### config.mk
export PLATFORM = asap7
export DESIGN_NAME = sample_hex_streamer
export DESIGN_NICKNAME = d
export VERILOG_FILES = /design/src/rtl/sample_hex_streamer.sv
export SDC_FILE = /design/constraint.sdc
export NUM_CORES = 1
export LEC_CHECK = 0
export BUFFER_PORTS_ARGS = -buffer_cell BUFx2_ASAP7_75t_R
export CORE_MARGIN = 1.2
export CORE_UTILIZATION = 60
export CORNER = TC
export DETAILED_ROUTE_END_ITERATION = 16
export PLACE_DENSITY = 0.75
export SLEW_MARGIN = 20
export SYNTH_ARGS = -nofsm -noshare
export SYNTH_HDL_FRONTEND = slang
export SYNTH_SLANG_ARGS = --single-unit
### constraint.sdc
# times in ps, capacitances in fF
create_clock -name clk -period 480 [get_ports clk]
set_clock_uncertainty 15 [all_clocks]
set_input_delay 0 -clock clk [delete_from_list [all_inputs] [get_ports clk]]
set_output_delay 0 -clock clk [all_outputs]
set_load 0.5 [all_outputs]
### src/rtl/sample_hex_streamer.sv
// sample_hex_streamer
//   Buffers ADC samples in a small FIFO and streams each one as an
//   uppercase ASCII hex text line (ND digits, CR, LF) over a registered,
//   back-pressured byte stream toward a UART transmitter.
//
//   Optional build macro: SAMPLE_HEX_STREAMER_SEQ_EN
//     When defined, every line is prefixed by a 4-digit hex sequence number
//     and a space; the 16-bit sequence counter advances per completed line.
//
// Ports
//   clk, rst_n         clock, asynchronous active-low reset
//   in_data, in_valid  sample and its one-cycle strobe (no backpressure)
//   en                 streaming enable (sampled only between lines)
//   tdata, tvalid      ASCII byte stream out (held until handshake)
//   tready             downstream accepts the byte
//   overflow           sticky: a sample was dropped on a full FIFO
//   drop_count         saturating count of dropped samples
//   fifo_level         current FIFO occupancy
module sample_hex_streamer #(
   parameter int SAMPLE_BITLEN = 24,
   parameter int FIFO_DEPTH    = 16
) (
   input  logic                        clk,
   input  logic                        rst_n,
   input  logic [SAMPLE_BITLEN-1:0]    in_data,
   input  logic                        in_valid,
   input  logic                        en,
   output logic [7:0]                  tdata,
   output logic                        tvalid,
   input  logic                        tready,
   output logic                        overflow,
   output logic [15:0]                 drop_count,
   output logic [$clog2(FIFO_DEPTH):0] fifo_level
);

   localparam int ND = (SAMPLE_BITLEN + 3) / 4;  // hex digits per line
   localparam int LW = 4 * ND;                   // zero-extended line width
   localparam int PW = $clog2(FIFO_DEPTH);
   localparam int IW = 4;                        // holds up to ND-1 (<=7) and 4

`ifdef SAMPLE_HEX_STREAMER_SEQ_EN
   typedef enum logic [2:0] {S_IDLE, S_SEQ, S_DIGIT, S_CR, S_LF} state_t;
   localparam state_t S_FIRST = S_SEQ;
`else
   typedef enum logic [1:0] {S_IDLE, S_DIGIT, S_CR, S_LF} state_t;
   localparam state_t S_FIRST = S_DIGIT;
`endif

   function automatic logic [7:0] hex_ascii(input logic [3:0] n);
      return (n < 4'd10) ? (8'h30 + {4'h0, n}) : (8'h37 + {4'h0, n});
   endfunction

   // ---------------------------------------------------------------- FIFO
   logic [SAMPLE_BITLEN-1:0] mem [FIFO_DEPTH];
   logic [PW:0]              wptr, rptr;
   logic                     empty, full, push, pop;

   assign empty      = (wptr == rptr);
   assign full       = (wptr[PW] != rptr[PW]) && (wptr[PW-1:0] == rptr[PW-1:0]);
   // A pop in the same cycle frees the slot, so a full FIFO still accepts.
   assign push       = in_valid && (!full || pop);
   assign fifo_level = wptr - rptr;

   always_ff @(posedge clk) begin
      if (push) mem[wptr[PW-1:0]] <= in_data;
   end

   always_ff @(posedge clk or negedge rst_n) begin
      if (!rst_n) begin
         wptr       <= '0;
         rptr       <= '0;
         overflow   <= 1'b0;
         drop_count <= 16'h0000;
      end else begin
         if (push) wptr <= wptr + 1'b1;
         if (pop)  rptr <= rptr + 1'b1;
         if (in_valid && !push) begin
            overflow <= 1'b1;
            if (drop_count != 16'hFFFF) drop_count <= drop_count + 16'h0001;
         end
      end
   end

   // ----------------------------------------------------------------- FSM
   state_t          state, state_n;
   logic [IW-1:0]   idx, idx_n;
   logic [LW-1:0]   line, line_n;     // MSB nibble is always the next digit
   logic            hs, start, line_done;
   logic [7:0]      tdata_n;
   logic            tvalid_n;

   assign hs = tvalid & tready;

`ifdef SAMPLE_HEX_STREAMER_SEQ_EN
   logic [15:0] seq_cnt, seq_n;
   assign seq_n = line_done ? seq_cnt + 16'h0001 : seq_cnt;

   always_ff @(posedge clk or negedge rst_n) begin
      if (!rst_n) seq_cnt <= 16'h0000;
      else        seq_cnt <= seq_n;
   end
`endif

   always_comb begin
      state_n   = state;
      idx_n     = idx;
      line_n    = line;
      start     = 1'b0;
      line_done = 1'b0;
      case (state)
         S_IDLE:  start = en && !empty;
`ifdef SAMPLE_HEX_STREAMER_SEQ_EN
         S_SEQ: if (hs) begin
            // idx 0..3 are the counter digits, idx 4 is the space
            if (idx == IW'(4)) begin
               state_n = S_DIGIT;
               idx_n   = '0;
            end else begin
               idx_n = idx + 1'b1;
            end
         end
`endif
         S_DIGIT: if (hs) begin
            line_n = line << 4;
            if (idx == IW'(ND - 1)) state_n = S_CR;
            else                    idx_n   = idx + 1'b1;
         end
         S_CR:    if (hs) state_n = S_LF;
         S_LF:    if (hs) begin
            line_done = 1'b1;
            // chain straight into the next line to avoid a bubble
            if (en && !empty) start   = 1'b1;
            else              state_n = S_IDLE;
         end
         default: state_n = S_IDLE;
      endcase
      if (start) begin
         line_n  = LW'(mem[rptr[PW-1:0]]);
         idx_n   = '0;
         state_n = S_FIRST;
      end
   end

   assign pop = start;

   // Output byte is computed from the next state so tdata/tvalid can be
   // registered; without a handshake the inputs here are unchanged, which
   // keeps the byte stable while stalled.
   always_comb begin
      tdata_n  = 8'h00;
      tvalid_n = (state_n != S_IDLE);
      case (state_n)
`ifdef SAMPLE_HEX_STREAMER_SEQ_EN
         S_SEQ: begin
            case (idx_n[2:0])
               3'd0:    tdata_n = hex_ascii(seq_n[15:12]);
               3'd1:    tdata_n = hex_ascii(seq_n[11:8]);
               3'd2:    tdata_n = hex_ascii(seq_n[7:4]);
               3'd3:    tdata_n = hex_ascii(seq_n[3:0]);
               default: tdata_n = 8'h20;
            endcase
         end
`endif
         S_DIGIT: tdata_n = hex_ascii(line_n[LW-1 -: 4]);
         S_CR:    tdata_n = 8'h0D;
         S_LF:    tdata_n = 8'h0A;
         default: tdata_n = 8'h00;
      endcase
   end

   always_ff @(posedge clk or negedge rst_n) begin
      if (!rst_n) begin
         state  <= S_IDLE;
         idx    <= '0;
         line   <= '0;
         tdata  <= 8'h00;
         tvalid <= 1'b0;
      end else begin
         state  <= state_n;
         idx    <= idx_n;
         line   <= line_n;
         tdata  <= tdata_n;
         tvalid <= tvalid_n;
      end
   end

endmodule

== Yosys cells after proc, flatten, opt, wreduce, memory -nomap -nowiden ==
Memories as Yosys holds them, arrays and structs flattened.
Index checks and enable logic that the tools add are counted.

* Equality and inequality tests: 12
* Muxes and demuxes: 21
* Add/subtract/negate cells: 7
* Reductions and logical operators: 15
* Bitwise gates (word level): 1
* Magnitude comparators: 1

{| class="wikitable"
|+ Operator list
! cell !! count
|-
| two-way mux 24 bit || 3
|-
| one-hot mux 7 bit (3 select lines) || 1
|-
| adder 16 x 1 -> 16 bit, second input constant || 1
|-
| two-way mux 4 bit || 4
|-
| inequality test 16 bit, second input constant || 1
|-
| adder 6 x 4 -> 7 bit, first input constant || 2
|-
| two-way mux 2 bit || 6
|-
| adder 5 x 1 -> 5 bit, second input constant || 2
|-
| equality test 2 bit, second input constant || 4
|-
| two-way mux 7 bit || 1
|-
| one-hot mux 2 bit (3 select lines) || 1
|-
| nonzero test 2 bit || 3
|-
| equality test 5 bit || 1
|-
| subtractor 5 bit || 1
|-
| adder 4 x 1 -> 4 bit, second input constant || 1
|-
| equality test 2 x 1 -> 1 bit, second input constant || 2
|-
| equality test 4 x 3 -> 1 bit, second input constant || 1
|-
| equality test 4 bit || 1
|-
| logical AND 1 bit || 4
|-
| less-than comparator 4 bit, second input constant || 1
|-
| two-way mux 1 bit || 4
|-
| AND reduction 2 bit || 2
|-
| logical NOT 1 bit || 3
|-
| AND reduction 3 bit || 1
|-
| other kinds (6) || 6
|}

* Output and inout bits: 31
* Logic and storage cells: 68
* Register bits: 66
* Memories kept: 1
* RAM bits: 384

{| class="wikitable"
|+ Memories
! memory !! depth !! bits a word !! read ports !! clocked after Yosys merged registers in !! wr ports !! line !! text
|-
| mem || 16 || 24 || 1 || 0 || 1 || 54 || <nowiki>logic [SAMPLE_BITLEN-1:0] mem [FIFO_DEPTH];</nowiki>
|}

== Logic depth before layout (Yosys ltp) ==
Gate-level depths: netlist of run 1.

* Depth in word-level cells: 11
* Depth in mapped cells: 12
* Depth with buffers taken out: 8

== Worst setup path before layout of run 1 ==
No wires, ideal clock.

* Path kind: flip-flop to flip-flop
* Start: reg wptr[3]
* End: reg drop_count[10]
* Setup time: 24.2 ps
* Period minus slack after synthesis: 395.3 ps
* Cell stages (with the launch flop): 9
* Setup slack: 84.7 ps
* Arrival time: 356.0 ps
* Cells stage by stage: DFFASRHQNx1 XOR2x2 OR5x1 AO211x2 AO21x1 BUFx6f OR4x1 OR4x1 XNOR2x1

* Word-level cells in the longest chain between the ends: 11

{| class="wikitable"
|+ Ends and longest elaborated chain
! item !! line !! text
|-
| start, declared || 55 || <nowiki>logic [PW:0] wptr, rptr;</nowiki>
|-
| start signal, assigned || 75 || <nowiki>if (push) wptr <= wptr + 1'b1;</nowiki>
|-
| equality test 5 bit || 58 || <nowiki>assign empty = (wptr == rptr);</nowiki>
|-
| logical NOT 1 bit || 111, 132 ||
|-
| logical AND 1 bit || 111, 132 ||
|-
| two-way mux 1 bit || 132 || <nowiki>if (en && !empty) start = 1'b1;</nowiki>
|-
| two-way mux 1 bit || 129 || <nowiki>S_LF: if (hs) begin</nowiki>
|-
| one-hot mux 1 bit (2 select lines) || 110 || <nowiki>case (state)</nowiki>
|-
| logical OR 1 bit * || 61 || <nowiki>assign push = in_valid && (!full || pop);</nowiki>
|-
| logical AND 1 bit * || 61 ||
|-
| logical NOT 1 bit * || 77 || <nowiki>if (in_valid && !push) begin</nowiki>
|-
| logical AND 1 bit * || 77 ||
|-
| AND reduction 2 bit (no line) * || - ||
|-
| end signal, assigned || 79 || <nowiki>if (drop_count != 16'hFFFF) drop_count <= drop_count + 16'h0001;</nowiki>
|-
| end, declared || 32 || <nowiki>output logic [15:0] drop_count,</nowiki>
|}

Every way passes the cells marked *; elsewhere a longest branch is shown, timed or not.
A chain may end at the register's enable or synchronous reset.

== Worst setup path in the final report of run 1 ==
* Start: reg rptr[0]
* End: reg line[8]

* Word-level cells in the longest chain between the ends: 8

{| class="wikitable"
|+ Ends and longest elaborated chain
! item !! line !! text
|-
| start, declared || 55 ||
|-
| start signal, assigned || 76 || <nowiki>if (pop) rptr <= rptr + 1'b1;</nowiki>
|-
| equality test 5 bit || 58 ||
|-
| logical NOT 1 bit || 111, 132 ||
|-
| logical AND 1 bit || 111, 132 ||
|-
| two-way mux 1 bit || 132 ||
|-
| two-way mux 1 bit || 129 ||
|-
| one-hot mux 1 bit (2 select lines) || 110 ||
|-
| nonzero test 2 bit (no line) || - ||
|-
| AND reduction 2 bit (no line) || - ||
|-
| end signal, assigned || 181 || <nowiki>line <= line_n;</nowiki>
|-
| end, declared || 87 || <nowiki>logic [LW-1:0] line, line_n;</nowiki>
|}

Several ways; a longest one is shown, not always the timed one.

==> results of run 1 <==
synth_stat cells, drive strengths merged, types with 7 or more instances:
library cell / instances / area, µm²
AOI21: 15 / 1.75
AND2: 95 / 8.31
OA33: 7 / 1.02
OR3: 59 / 5.16
BUF: 203 / 15.3
OR4: 11 / 1.12
DFFHQN: 384 / 112
NOR2: 326 / 28.5
AO21: 416 / 36.4
INV: 180 / 7.90
OA211: 137 / 16.0
AND3: 49 / 4.29
OR2: 8 / 0.700
DFFASRHQN: 64 / 24.3
NAND2: 217 / 19.0
XOR2: 7 / 1.12
OA21: 130 / 13.3
XNOR2: 19 / 3.08
OAI21: 35 / 4.08
registers in the layout, indices dropped and copies added (netlist names):
name / flops
tdata: 6
tvalid: 1
rptr: 5
line: 24
overflow: 1
drop_count: 16
wptr: 5
idx: 4
state: 2
mem: 384
where the power goes:
part	switching, mW	internal [mW]	total, mW
clock network	0.398	0.467	0.865
registers	0.423	2.13	2.55
logic	1.33	1.65	2.98
kinds of logic after synthesis:
| kind of cell | Yosys count | synth area share [%] |
|---|---|---|
| flip-flops | 448 | 44.4 |
| adder cells (fa/ha/maj) | 3 | 0.199 |
| buffers and inverters | 383 | 7.54 |
| XOR/XNOR | 26 | 1.37 |
| AND/OR/NAND/NOR | 777 | 22.3 |
| AO/OA/AOI/OAI | 750 | 24.2 |
| other | 2 | 0.0285 |
worst max-delay path: cells and delay by family (launching register included):
| kind | cells | cell delay [ps] |
|---|---|---|
| buffers and inverters | 2 | 109 |
| AND/OR/NAND/NOR | 3 | 95 |
| AO/OA/AOI/OAI | 4 | 78 |
| flip-flops | 1 | 68 |
area by class of cell:
| cell class | count | area, µm² |
|---|---|---|
| fillers | 2554 | 171 |
| multi-input cells | 1556 | 148 |
| flip-flops and latches | 448 | 136 |
| repair buffers | 279 | 23.3 |
| clock buffers | 38 | 10.4 |
| inverters | 180 | 8.08 |
| well taps | 166 | 4.84 |
| tie cells | 65 | 2.84 |
| clock inverters | 8 | 0.991 |
cell usage in the layout (no fill, tap or decap), types with 35 or more instances in the layout:
master and n:
AO21x1 416, DFFHQNx1 384, NOR2x1 326, NAND2x1 217
BUFx2 216, INVx1 176, OA211x2 137, OA21x2 130
AND2x2 95, DFFASRHQNx1 64, TIEHIx1 64, OR3x1 59
AND3x1 49, OAI21x1 35
per-stage QoR:
step	instances	util, %	TNS (ps)	setup WS, ps	total power, mW
finish	2740	66.1	0	2.81	6.40
global route	2740	66.1	-4.11	-2.35	6.60
CTS	2738	66.0	0	2.32	6.37
detailed placement	2535	61.5	0	58.7	5.46
global placement	2535	61.5	0	63.9	5.43
floorplan	2452	-	0	84.7	5.14
per-layer routing:
layer | part of all wire [%] | wire (µm) | vias up
M7 | 0 | 0 | -
M6 | 0 | 0 | 0
M5 | 1.6 | 99 | 0
M4 | 11 | 686 | 93
M3 | 48 | 3080 | 1242
M2 | 39 | 2490 | 11755
M1 | - | - | 8136
worst min-delay path by stage:
stage / end / slack (ps) / depth (start not counted)
after floorplan: drop_count[0]$_DFFE_PN0P_ / -36 / 0
after global placement: tvalid$_DFF_PN0_ / 22 / 3
after detailed placement: tvalid$_DFF_PN0_ / 23 / 3
after CTS: line[1]$_DFFE_PN0P_ / 0.1 / 8
after global routing: mem[13][17]$_DFFE_PP_ / 1 / 6
final: mem[12][10]$_DFFE_PP_ / 0.7 / 6
timing repair:
item	4_1_cts	5_1_grt
gates cloned	0	1
endpoints found under the setup margin	2	10
hold buffers	157	0
resized for setup	4	9
setup buffers	0	1
endpoints found under the hold margin	460	0
==> metrics, run 1 <==
run status finished clean; ratio of cells with drive above 1 in the final layout 28.6%; largest driver fanout on the critical path 84; path type of the worst setup path reg -> reg; ratio of routed vias to standard cells 7.75; endpoints failing hold 0; final antenna diode count 0; Period Utilization, post-route 99.4%; cells along the critical path BUFx12 > BUFx4f > AND2x2 > AO21x1 > OA21x2 > OAI21x1 > AND3x1 > OR3x1 > OA21x2; proportion of register bits with asynchronous set or reset after synthesis 14.3%; IO Pins 60; RSZ-0062 raised after global routing true; clock transition at the registers of the reported paths around 19 ps; Worst path max stage delay 68 ps; launch point of the worst hold path in_data[10]; average wire per cell in the routed design around 2.3 µm; power per cell area 19100 nW/µm²; CTS tree done; post-DP HPWL about 3800 µm; Worst-Skew Late Latency about 100 ps; sum of routed wire length over all layers between 6000 and 7000 µm; antenna-violating nets left 0; Setup crit start rptr[0]$_DFFE_PN0P_; DRC violation count after routing 0; count of cell types in the netlist 35; top flip-flop cell by instance count after synthesis DFFHQNx1; number of buffers inserted during clock tree synthesis 25; number of max-capacitance violations reported 0; startpoint of the worst register-to-register path rptr[0]$_DFFE_PN0P_; count of vias placed by the detailed router roughly 21000; layer with the highest usage after global routing M2; first-pass GRT wire length ~10000 µm; Vert. Die Dim ~25 µm; number of H-tree levels 1; Placer Congestion 0.569; global routing usage on M4 under 10%; maximum number of pins on one net before global-route repair 100; number of nets in the final layout roughly 2600; RR Endpoint line[8]$_DFFE_PN0P_; termination of the worst setup path line[8]$_DFFE_PN0P_; Max Clk Rate 2100 MHz; clock root buffer BUFx8; Worst path most repeated cell OA21x2; Syn Std Cell Area 307 µm²; Worst Path Arrival 537 ps; M3 layer usage reported by global route 24.7%; worst rel slew slack 26.7%; IR Drop Worst-Case VDD between 6 and 7 mV; cell count after synthesis around 2400; width of the die 25.0 µm; slowest cell on the critical path DFFASRHQNx1; static power due to leakage 264 nW; reg-to-reg slack, setup 3 ps; router iterations before antenna repair 4; number of warnings printed during yosys synthesis 1; M2 track utilization from global routing 30.9%; FF+latch count, synth between 400 and 500; part of the Yosys area used for sequential elements 44.4%; Setup crit end kind register; post-place instance area 311 µm²; Syn-to-layout area delta 8.88%; Layout Cell Area excl Fill between 300 and 400 µm²; via count of the first global-routing pass 18937; number of pins with negative max-slew slack in the final report 0; overall fraction of global-route tracks in use 12.1%; final setup violating endpoints 0; Tmin final between 400 and 500 ps; category of the worst setup path launch point register; initial standard-cell utilization of the core 60.7%; Worst Reg-to-Reg Cells 9; Data required, critical path roughly 540 ps; I/O Buffers 58; area of the die 626 µm²; Syn Area/Cell roughly 0.13 µm²; Placement Rows 83; Longest Clk Path Bufs 3; leftover overflow at the end of global routing 0; worst hold slack ~0.67 ps; area inside the core boundary 506 µm²; starting DRC count in detailed routing around 420; transition at the pin with the smallest max-transition slack 234 ps; sinks on the clock net 448; Min-Delay Path Class in -> reg
Note: power is estimated with default switching activity, not from simulation.
==> inputs of run 2 (changes only) <==
CORE_UTILIZATION = 29   (was 60)
CTS_BUF_LIST = BUFx8_ASAP7_75t_R   (was default)
PLACE_DENSITY = 0.42   (was 0.75)
SLEW_MARGIN = 10   (was 20)
==> metrics, run 2 (same netlist as run 1, synthesis figures left out) <==
startpoint of the worst register-to-register path rptr[0]$_DFFE_PN0P_ (unchanged); sum of routed wire length over all layers 7700 µm (was 6360 µm); area inside the core boundary 1040 µm² (was 506 µm²); via count of the first global-routing pass 18907 (was 18937); sequential cell area in the final layout 136 µm² (unchanged); average wire per cell in the routed design 2.64 µm (was 2.32 µm); router iterations before antenna repair 4 (unchanged); termination of the worst setup path mem[7][12]$_DFFE_PP_ (was line[8]$_DFFE_PN0P_); IR Drop Worst-Case VDD 5.19 mV (was 6.66 mV); post-DP HPWL 4470 µm (was 3780 µm); maximum number of pins on one net before global-route repair 82 (was 100); category of the worst setup path launch point register (unchanged); most common library cell in the layout ignoring fill and taps AO21x1 (unchanged); Syn-to-layout area delta 11.0% (was 8.88%); top cell family by delay on the critical path simple AND/OR/NAND/NOR gates (was buffers and inverters); path type of the worst setup path reg -> reg (unchanged); Min-Delay Path Class in -> reg (unchanged); run status finished clean (unchanged); Longest Clk Path Bufs 3 (unchanged); number of flip-flops in the largest register 384 (unchanged); M2 routed wirelength after detailed routing 3580 µm (was 2490 µm); fin util 32.7% (was 66.1%); number of H-tree levels 2 (was 1); reg-to-reg slack, setup 25 ps (was 3 ps); count of vias placed by the detailed router 20994 (was 21226); Max Clk Rate 2200 MHz (was 2100 MHz); routed length on M4 401 µm (was 686 µm); number of buffers inserted during clock tree synthesis 58 (was 25); WP depth 11 (was 9); Placement Rows 119 (was 83); Period Utilization, post-route 94.8% (was 99.4%); endpoints failing hold 0 (unchanged); CTS tree done (unchanged); commonest cells after routing, fill and taps aside AO21x1 (416), DFFHQNx1 (384), NOR2x1 (326) (unchanged); Setup crit end kind register (unchanged); final antenna diode count 0 (unchanged); Worst Path Arrival 518 ps (was 537 ps); ratio of cells with drive above 1 in the final layout 29.3% (was 28.6%); accumulated negative setup slack 0 ps (unchanged); Setup crit start rptr[0]$_DFFE_PN0P_ (unchanged); worst-case setup slack after placement 60.7 ps (was 58.7 ps); I/O Buffers 58 (unchanged); overall fraction of global-route tracks in use 7.44% (was 12.1%); Tmin final 455 ps (was 477 ps); DRC violation count after routing 0 (unchanged); dpl cells 2665 (was 2535); number of fill cells 4914 (was 2554); width of the die 34.9 µm (was 25.0 µm); number of max-capacitance violations reported 0 (unchanged); min setup slack post-route 25.1 ps (was 2.81 ps); Data required, critical path 544 ps (was 540 ps); power per cell area 19100 nW/µm² (about the same); worst hold slack 8.19 ps (was 0.668 ps); Worst Reg-to-Reg Cells 11 (was 9); starting DRC count in detailed routing 484 (was 422); antenna-violating nets left 0 (unchanged); RR Endpoint mem[7][12]$_DFFE_PP_ (was line[8]$_DFFE_PN0P_); largest driver fanout on the critical path 20 (was 84); wire length on M3 3540 µm (was 3080 µm); IO Pins 60 (unchanged); clock root buffer BUFx8 (unchanged); number of nets in the final layout 2610 (was 2587); leftover overflow at the end of global routing 0 (unchanged); buffering stage count on the worst path with inverters included 4 (was 2); Vert. Die Dim 34.9 µm (was 25.0 µm); total area of multi-input combinational cells 148 µm² (unchanged); Worst-Skew Late Latency 94 ps (was 100 ps); worst rel slew slack 41.7% (was 26.7%); cells along the critical path BUFx3 > XOR2x2 > OR5x1 > AO21x1 > AND4x1 > BUFx2 > AND2x2 > BUFx6f > NOR2x1 > AO21x1 > BUFx2 (was BUFx12 > BUFx4f > AND2x2 > AO21x1 > OA21x2 > OAI21x1 > AND3x1 > OR3x1 > OA21x2); clock transition at the registers of the reported paths 15 ps (was 19 ps); transition at the pin with the smallest max-transition slack 187 ps (was 234 ps); count of placed standard cells in the final layout, fillers left out 2923 (was 2740); number of pins with negative max-slew slack in the final report 0 (unchanged); area of the die 1220 µm² (was 626 µm²); final setup violating endpoints 0 (unchanged); Worst path max stage delay 75 ps (was 68 ps); first-pass GRT wire length 11400 µm (was 9870 µm); ratio of routed vias to standard cells 7.18 (was 7.75); static power due to leakage 264 nW (about the same); RSZ-0062 raised after global routing false (was true); sinks on the clock net 448 (unchanged); Placer Congestion 0.536 (was 0.569); initial standard-cell utilization of the core 29.4% (was 60.7%); slowest cell on the critical path DFFASRHQNx1 (unchanged)
[run 2: cell count changes in the layout (fill, tap and decap cells not counted), sizes merged]
cell     change
CKINVDC      -1
INV         +22
BUF         +30
[run 2: tightest hold or removal path, cell delays in order]
cell and delay [ps]:
BUFx2 15, BUFx2 17, BUFx2 17, BUFx2 18, BUFx2 33, AO21x1 29
[run 2: timing repair]
item                       4_1_cts  5_1_grt
hold endpoints to repair       472        0
setup buffers                    1        0
hold buffers                   150        0
setup endpoints to repair        2        0
[run 2: layout make-up]
| type | instances | area share (%) |
|---|---|---|
| Clock buffer | 78 | 4.00 |
| Clock inverter | 29 | 0.432 |
| Inverter | 180 | 2.34 |
| Multi-Input combinational cell | 1556 | 43.3 |
| Sequential cell | 448 | 40.0 |
| Tap cell | 298 | 2.55 |
| Tie cell | 65 | 0.834 |
| Timing Repair Buffer | 269 | 6.56 |
[run 2: worst min-delay path by stage]
stage / from / end / slack, ps / depth (start not counted)
finish: in_data[13] / mem[6][13]$_DFFE_PP_ / 8 / 6
global route: in_data[13] / mem[6][13]$_DFFE_PP_ / 2 / 6
CTS: in_data[13] / mem[6][13]$_DFFE_PP_ / 0.00008 / 6
detailed placement: en / tvalid$_DFF_PN0_ / 21 / 3
global placement: en / tvalid$_DFF_PN0_ / 21 / 3
floorplan: rst_n / drop_count[0]$_DFFE_PN0P_ / -36 / 0
[run 2: through the flow]
stage / power [mW] / area (µm²)
after floorplan: 5.14 / 310
after global placement: 5.52 / 315
after detailed placement: 5.52 / 315
after CTS: 6.57 / 341
after global routing: 6.79 / 341
final: 6.53 / 341
[run 2: where the power goes]
group          switching, mW  leakage (nW)  internal (mW)
Sequential             0.421          99.5           2.13
Clock                  0.423          19.7          0.558
Combinational           1.35           145           1.64
Total                   2.20           264           4.33
[run 2: per-layer routing]
| layer | share of wire [%] | vias to the layer above | GRT usage [%] |
|---|---|---|---|
| M5 | 2.4 | 0 | 1.63 |
| M6 | 0 | 0 | 0 |
| M1 | - | 8208 | - |
| M7 | 0 | - | 0 |
| M4 | 5.2 | 122 | 1.24 |
| M2 | 46 | 11945 | 19.1 |
| M3 | 46 | 719 | 14.4 |
==> inputs of run 3 (changes only) <==
RECOVER_POWER = 50   (was default)
==> metrics, run 3 (same netlist as run 1, synthesis figures left out) <==
Tmin final 459 ps (was 455 ps); Placement Rows 119 (unchanged); RR Endpoint tdata[1]$_DFF_PN0_ (was mem[7][12]$_DFFE_PP_); count of placed standard cells in the final layout, fillers left out 2923 (unchanged); static power due to leakage 262 nW (was 264 nW); number of nets in the final layout 2610 (unchanged); worst rel slew slack -3.15% (was 41.7%); wire length on M3 3540 µm (about the same); via count of the first global-routing pass 18907 (unchanged); Setup crit end kind register (unchanged); Placer Congestion 0.536 (unchanged); number of H-tree levels 2 (unchanged); clock root buffer BUFx8 (unchanged); area inside the core boundary 1040 µm² (unchanged); min setup slack post-route 20.6 ps (was 25.1 ps); antenna-violating nets left 0 (unchanged); final antenna diode count 0 (unchanged); number of flip-flops in the largest register 384 (unchanged); DRC violation count after routing 0 (unchanged); routed length on M4 413 µm (was 401 µm); IR Drop Worst-Case VDD 5.20 mV (was 5.19 mV); accumulated negative setup slack 0 ps (unchanged); RSZ-0062 raised after global routing false (unchanged); transition at the pin with the smallest max-transition slack 330 ps (was 187 ps); number of max-capacitance violations reported 0 (unchanged); number of fill cells 4922 (was 4914); count of vias placed by the detailed router 21076 (was 20994); maximum number of pins on one net before global-route repair 82 (unchanged); path type of the worst setup path reg -> reg (unchanged); Worst Path Arrival 518 ps (about the same); router iterations before antenna repair 4 (unchanged); category of the worst setup path launch point register (unchanged); Vert. Die Dim 34.9 µm (unchanged); M2 routed wirelength after detailed routing 3580 µm (about the same); IO Pins 60 (unchanged); Max Clk Rate 2180 MHz (was 2200 MHz); leftover overflow at the end of global routing 0 (unchanged); run status finished with violations (was finished clean); violated checks slew limit; worst hold path cell count 6 (unchanged); number of pins with negative max-slew slack in the final report 51 (was 0); Endpoint, Worst Hold mem[6][13]$_DFFE_PP_ (unchanged); sinks on the clock net 448 (unchanged); layer with the highest usage after global routing M2 (unchanged); average wire per cell in the routed design 2.64 µm (about the same); commonest cells after routing, fill and taps aside AO21x1 (416), DFFHQNx1 (384), NOR2x1 (326) (unchanged); largest driver fanout on the critical path 73 (was 20); Data required, critical path 538 ps (was 544 ps); ratio of routed vias to standard cells 7.21 (was 7.18); number of buffers inserted during clock tree synthesis 58 (unchanged); Worst Reg-to-Reg Cells 10 (was 11); sum of routed wire length over all layers 7710 µm (was 7700 µm); clock transition at the registers of the reported paths 15 ps (about the same); width of the die 34.9 µm (unchanged); Period Utilization, post-route 95.7% (was 94.8%); initial standard-cell utilization of the core 29.4% (unchanged); power per cell area 19200 nW/µm² (was 19100 nW/µm²); M3 layer usage reported by global route 14.4% (unchanged); starting DRC count in detailed routing 487 (was 484); I/O Buffers 58 (unchanged); post-DP HPWL 4470 µm (unchanged); final setup violating endpoints 0 (unchanged); global routing usage on M4 1.24% (unchanged); endpoints failing hold 0 (unchanged); worst-case setup slack after placement 60.7 ps (unchanged); launch point of the worst hold path in_data[13] (unchanged); M2 track utilization from global routing 19.1% (unchanged); most common library cell in the layout ignoring fill and taps AO21x1 (unchanged); overall fraction of global-route tracks in use 7.44% (unchanged); Syn-to-layout area delta 10.8% (was 11.0%); sequential cell area in the final layout 136 µm² (unchanged); reg-to-reg slack, setup 21 ps (was 25 ps); first-pass GRT wire length 11400 µm (unchanged); ratio of cells with drive above 1 in the final layout 29.2% (was 29.3%); Longest Clk Path Bufs 3 (unchanged); area of the die 1220 µm² (unchanged); startpoint of the worst register-to-register path rptr[0]$_DFFE_PN0P_ (unchanged); CTS tree done (unchanged); total area of multi-input combinational cells 148 µm² (unchanged); dpl cells 2665 (unchanged); Min-Delay Path Class in -> reg (unchanged); Worst-Skew Late Latency 94 ps (about the same)
-- run 3: worst max path at each step --
stage                         from  slack [ps]  depth (start not counted)                          to
3_3_place_gp   wptr[0]$_DFFE_PN0P_          63                          8        mem[13][8]$_DFFE_PP_
3_5_place_dp   wptr[0]$_DFFE_PN0P_          61                          8       mem[13][12]$_DFFE_PP_
4_1_cts        rptr[0]$_DFFE_PN0P_          31                         11        mem[7][12]$_DFFE_PP_
5_1_grt        rptr[0]$_DFFE_PN0P_           6                         10          tdata[1]$_DFF_PN0_
2_1_floorplan  wptr[3]$_DFFE_PN0P_          85                          8  drop_count[10]$_DFFE_PN0P_
6_report       rptr[0]$_DFFE_PN0P_          21                         10          tdata[1]$_DFF_PN0_
-- run 3: repair_timing --
item / 4_1_cts / 5_1_grt
setup buffers: 1 / 0
endpoints found under the setup margin: 2 / 0
hold endpoints to repair: 472 / 0
hold buffers: 150 / 0
-- run 3: worst max-delay path, cell delays in order, from the launching register on --
cell	delay, ps
DFFASRHQNx1	75
BUFx3	34
BUFx3	74
NAND2x1	39
OA211x2	33
OR4x1	19
AND4x1	46
AOI21x1	19
INVx1	23
OA21x2	27
OA31x2	25
-- run 3: area by class of cell --
class	instances	area share (%)
multi-input cells	1556	43.4
repair buffers	269	6.39
clock inverters	29	0.433
tie cells	65	0.836
flip-flops and latches	448	40.1
well taps	298	2.55
inverters	180	2.34
clock buffers	78	4.01
-- run 3: routing by layer --
layer,share of wire (%),up-vias
M1,-,8208
M2,46,11972
M3,46,773
M4,5.4,123
M5,2.3,0
M6,0,0
M7,0,-
-- run 3: where the power goes --
group	internal (mW)	leakage (nW)	total, mW	switching [mW]
logic	1.63	143	2.98	1.35
registers	2.13	99.5	2.56	0.422
clock network	0.558	19.7	0.982	0.424
total	4.33	262	6.52	2.20
-- run 3: through the flow --
stage	utilization (%)	hold WS (ps)	power (mW)	area, µm²
after floorplan	-	-36.2	5.14	310
after global placement	30.2	20.6	5.52	315
after detailed placement	30.2	20.6	5.52	315
after CTS	32.7	0.0000833	6.57	341
after global routing	32.6	1.77	6.79	340
final	32.6	8.08	6.52	340
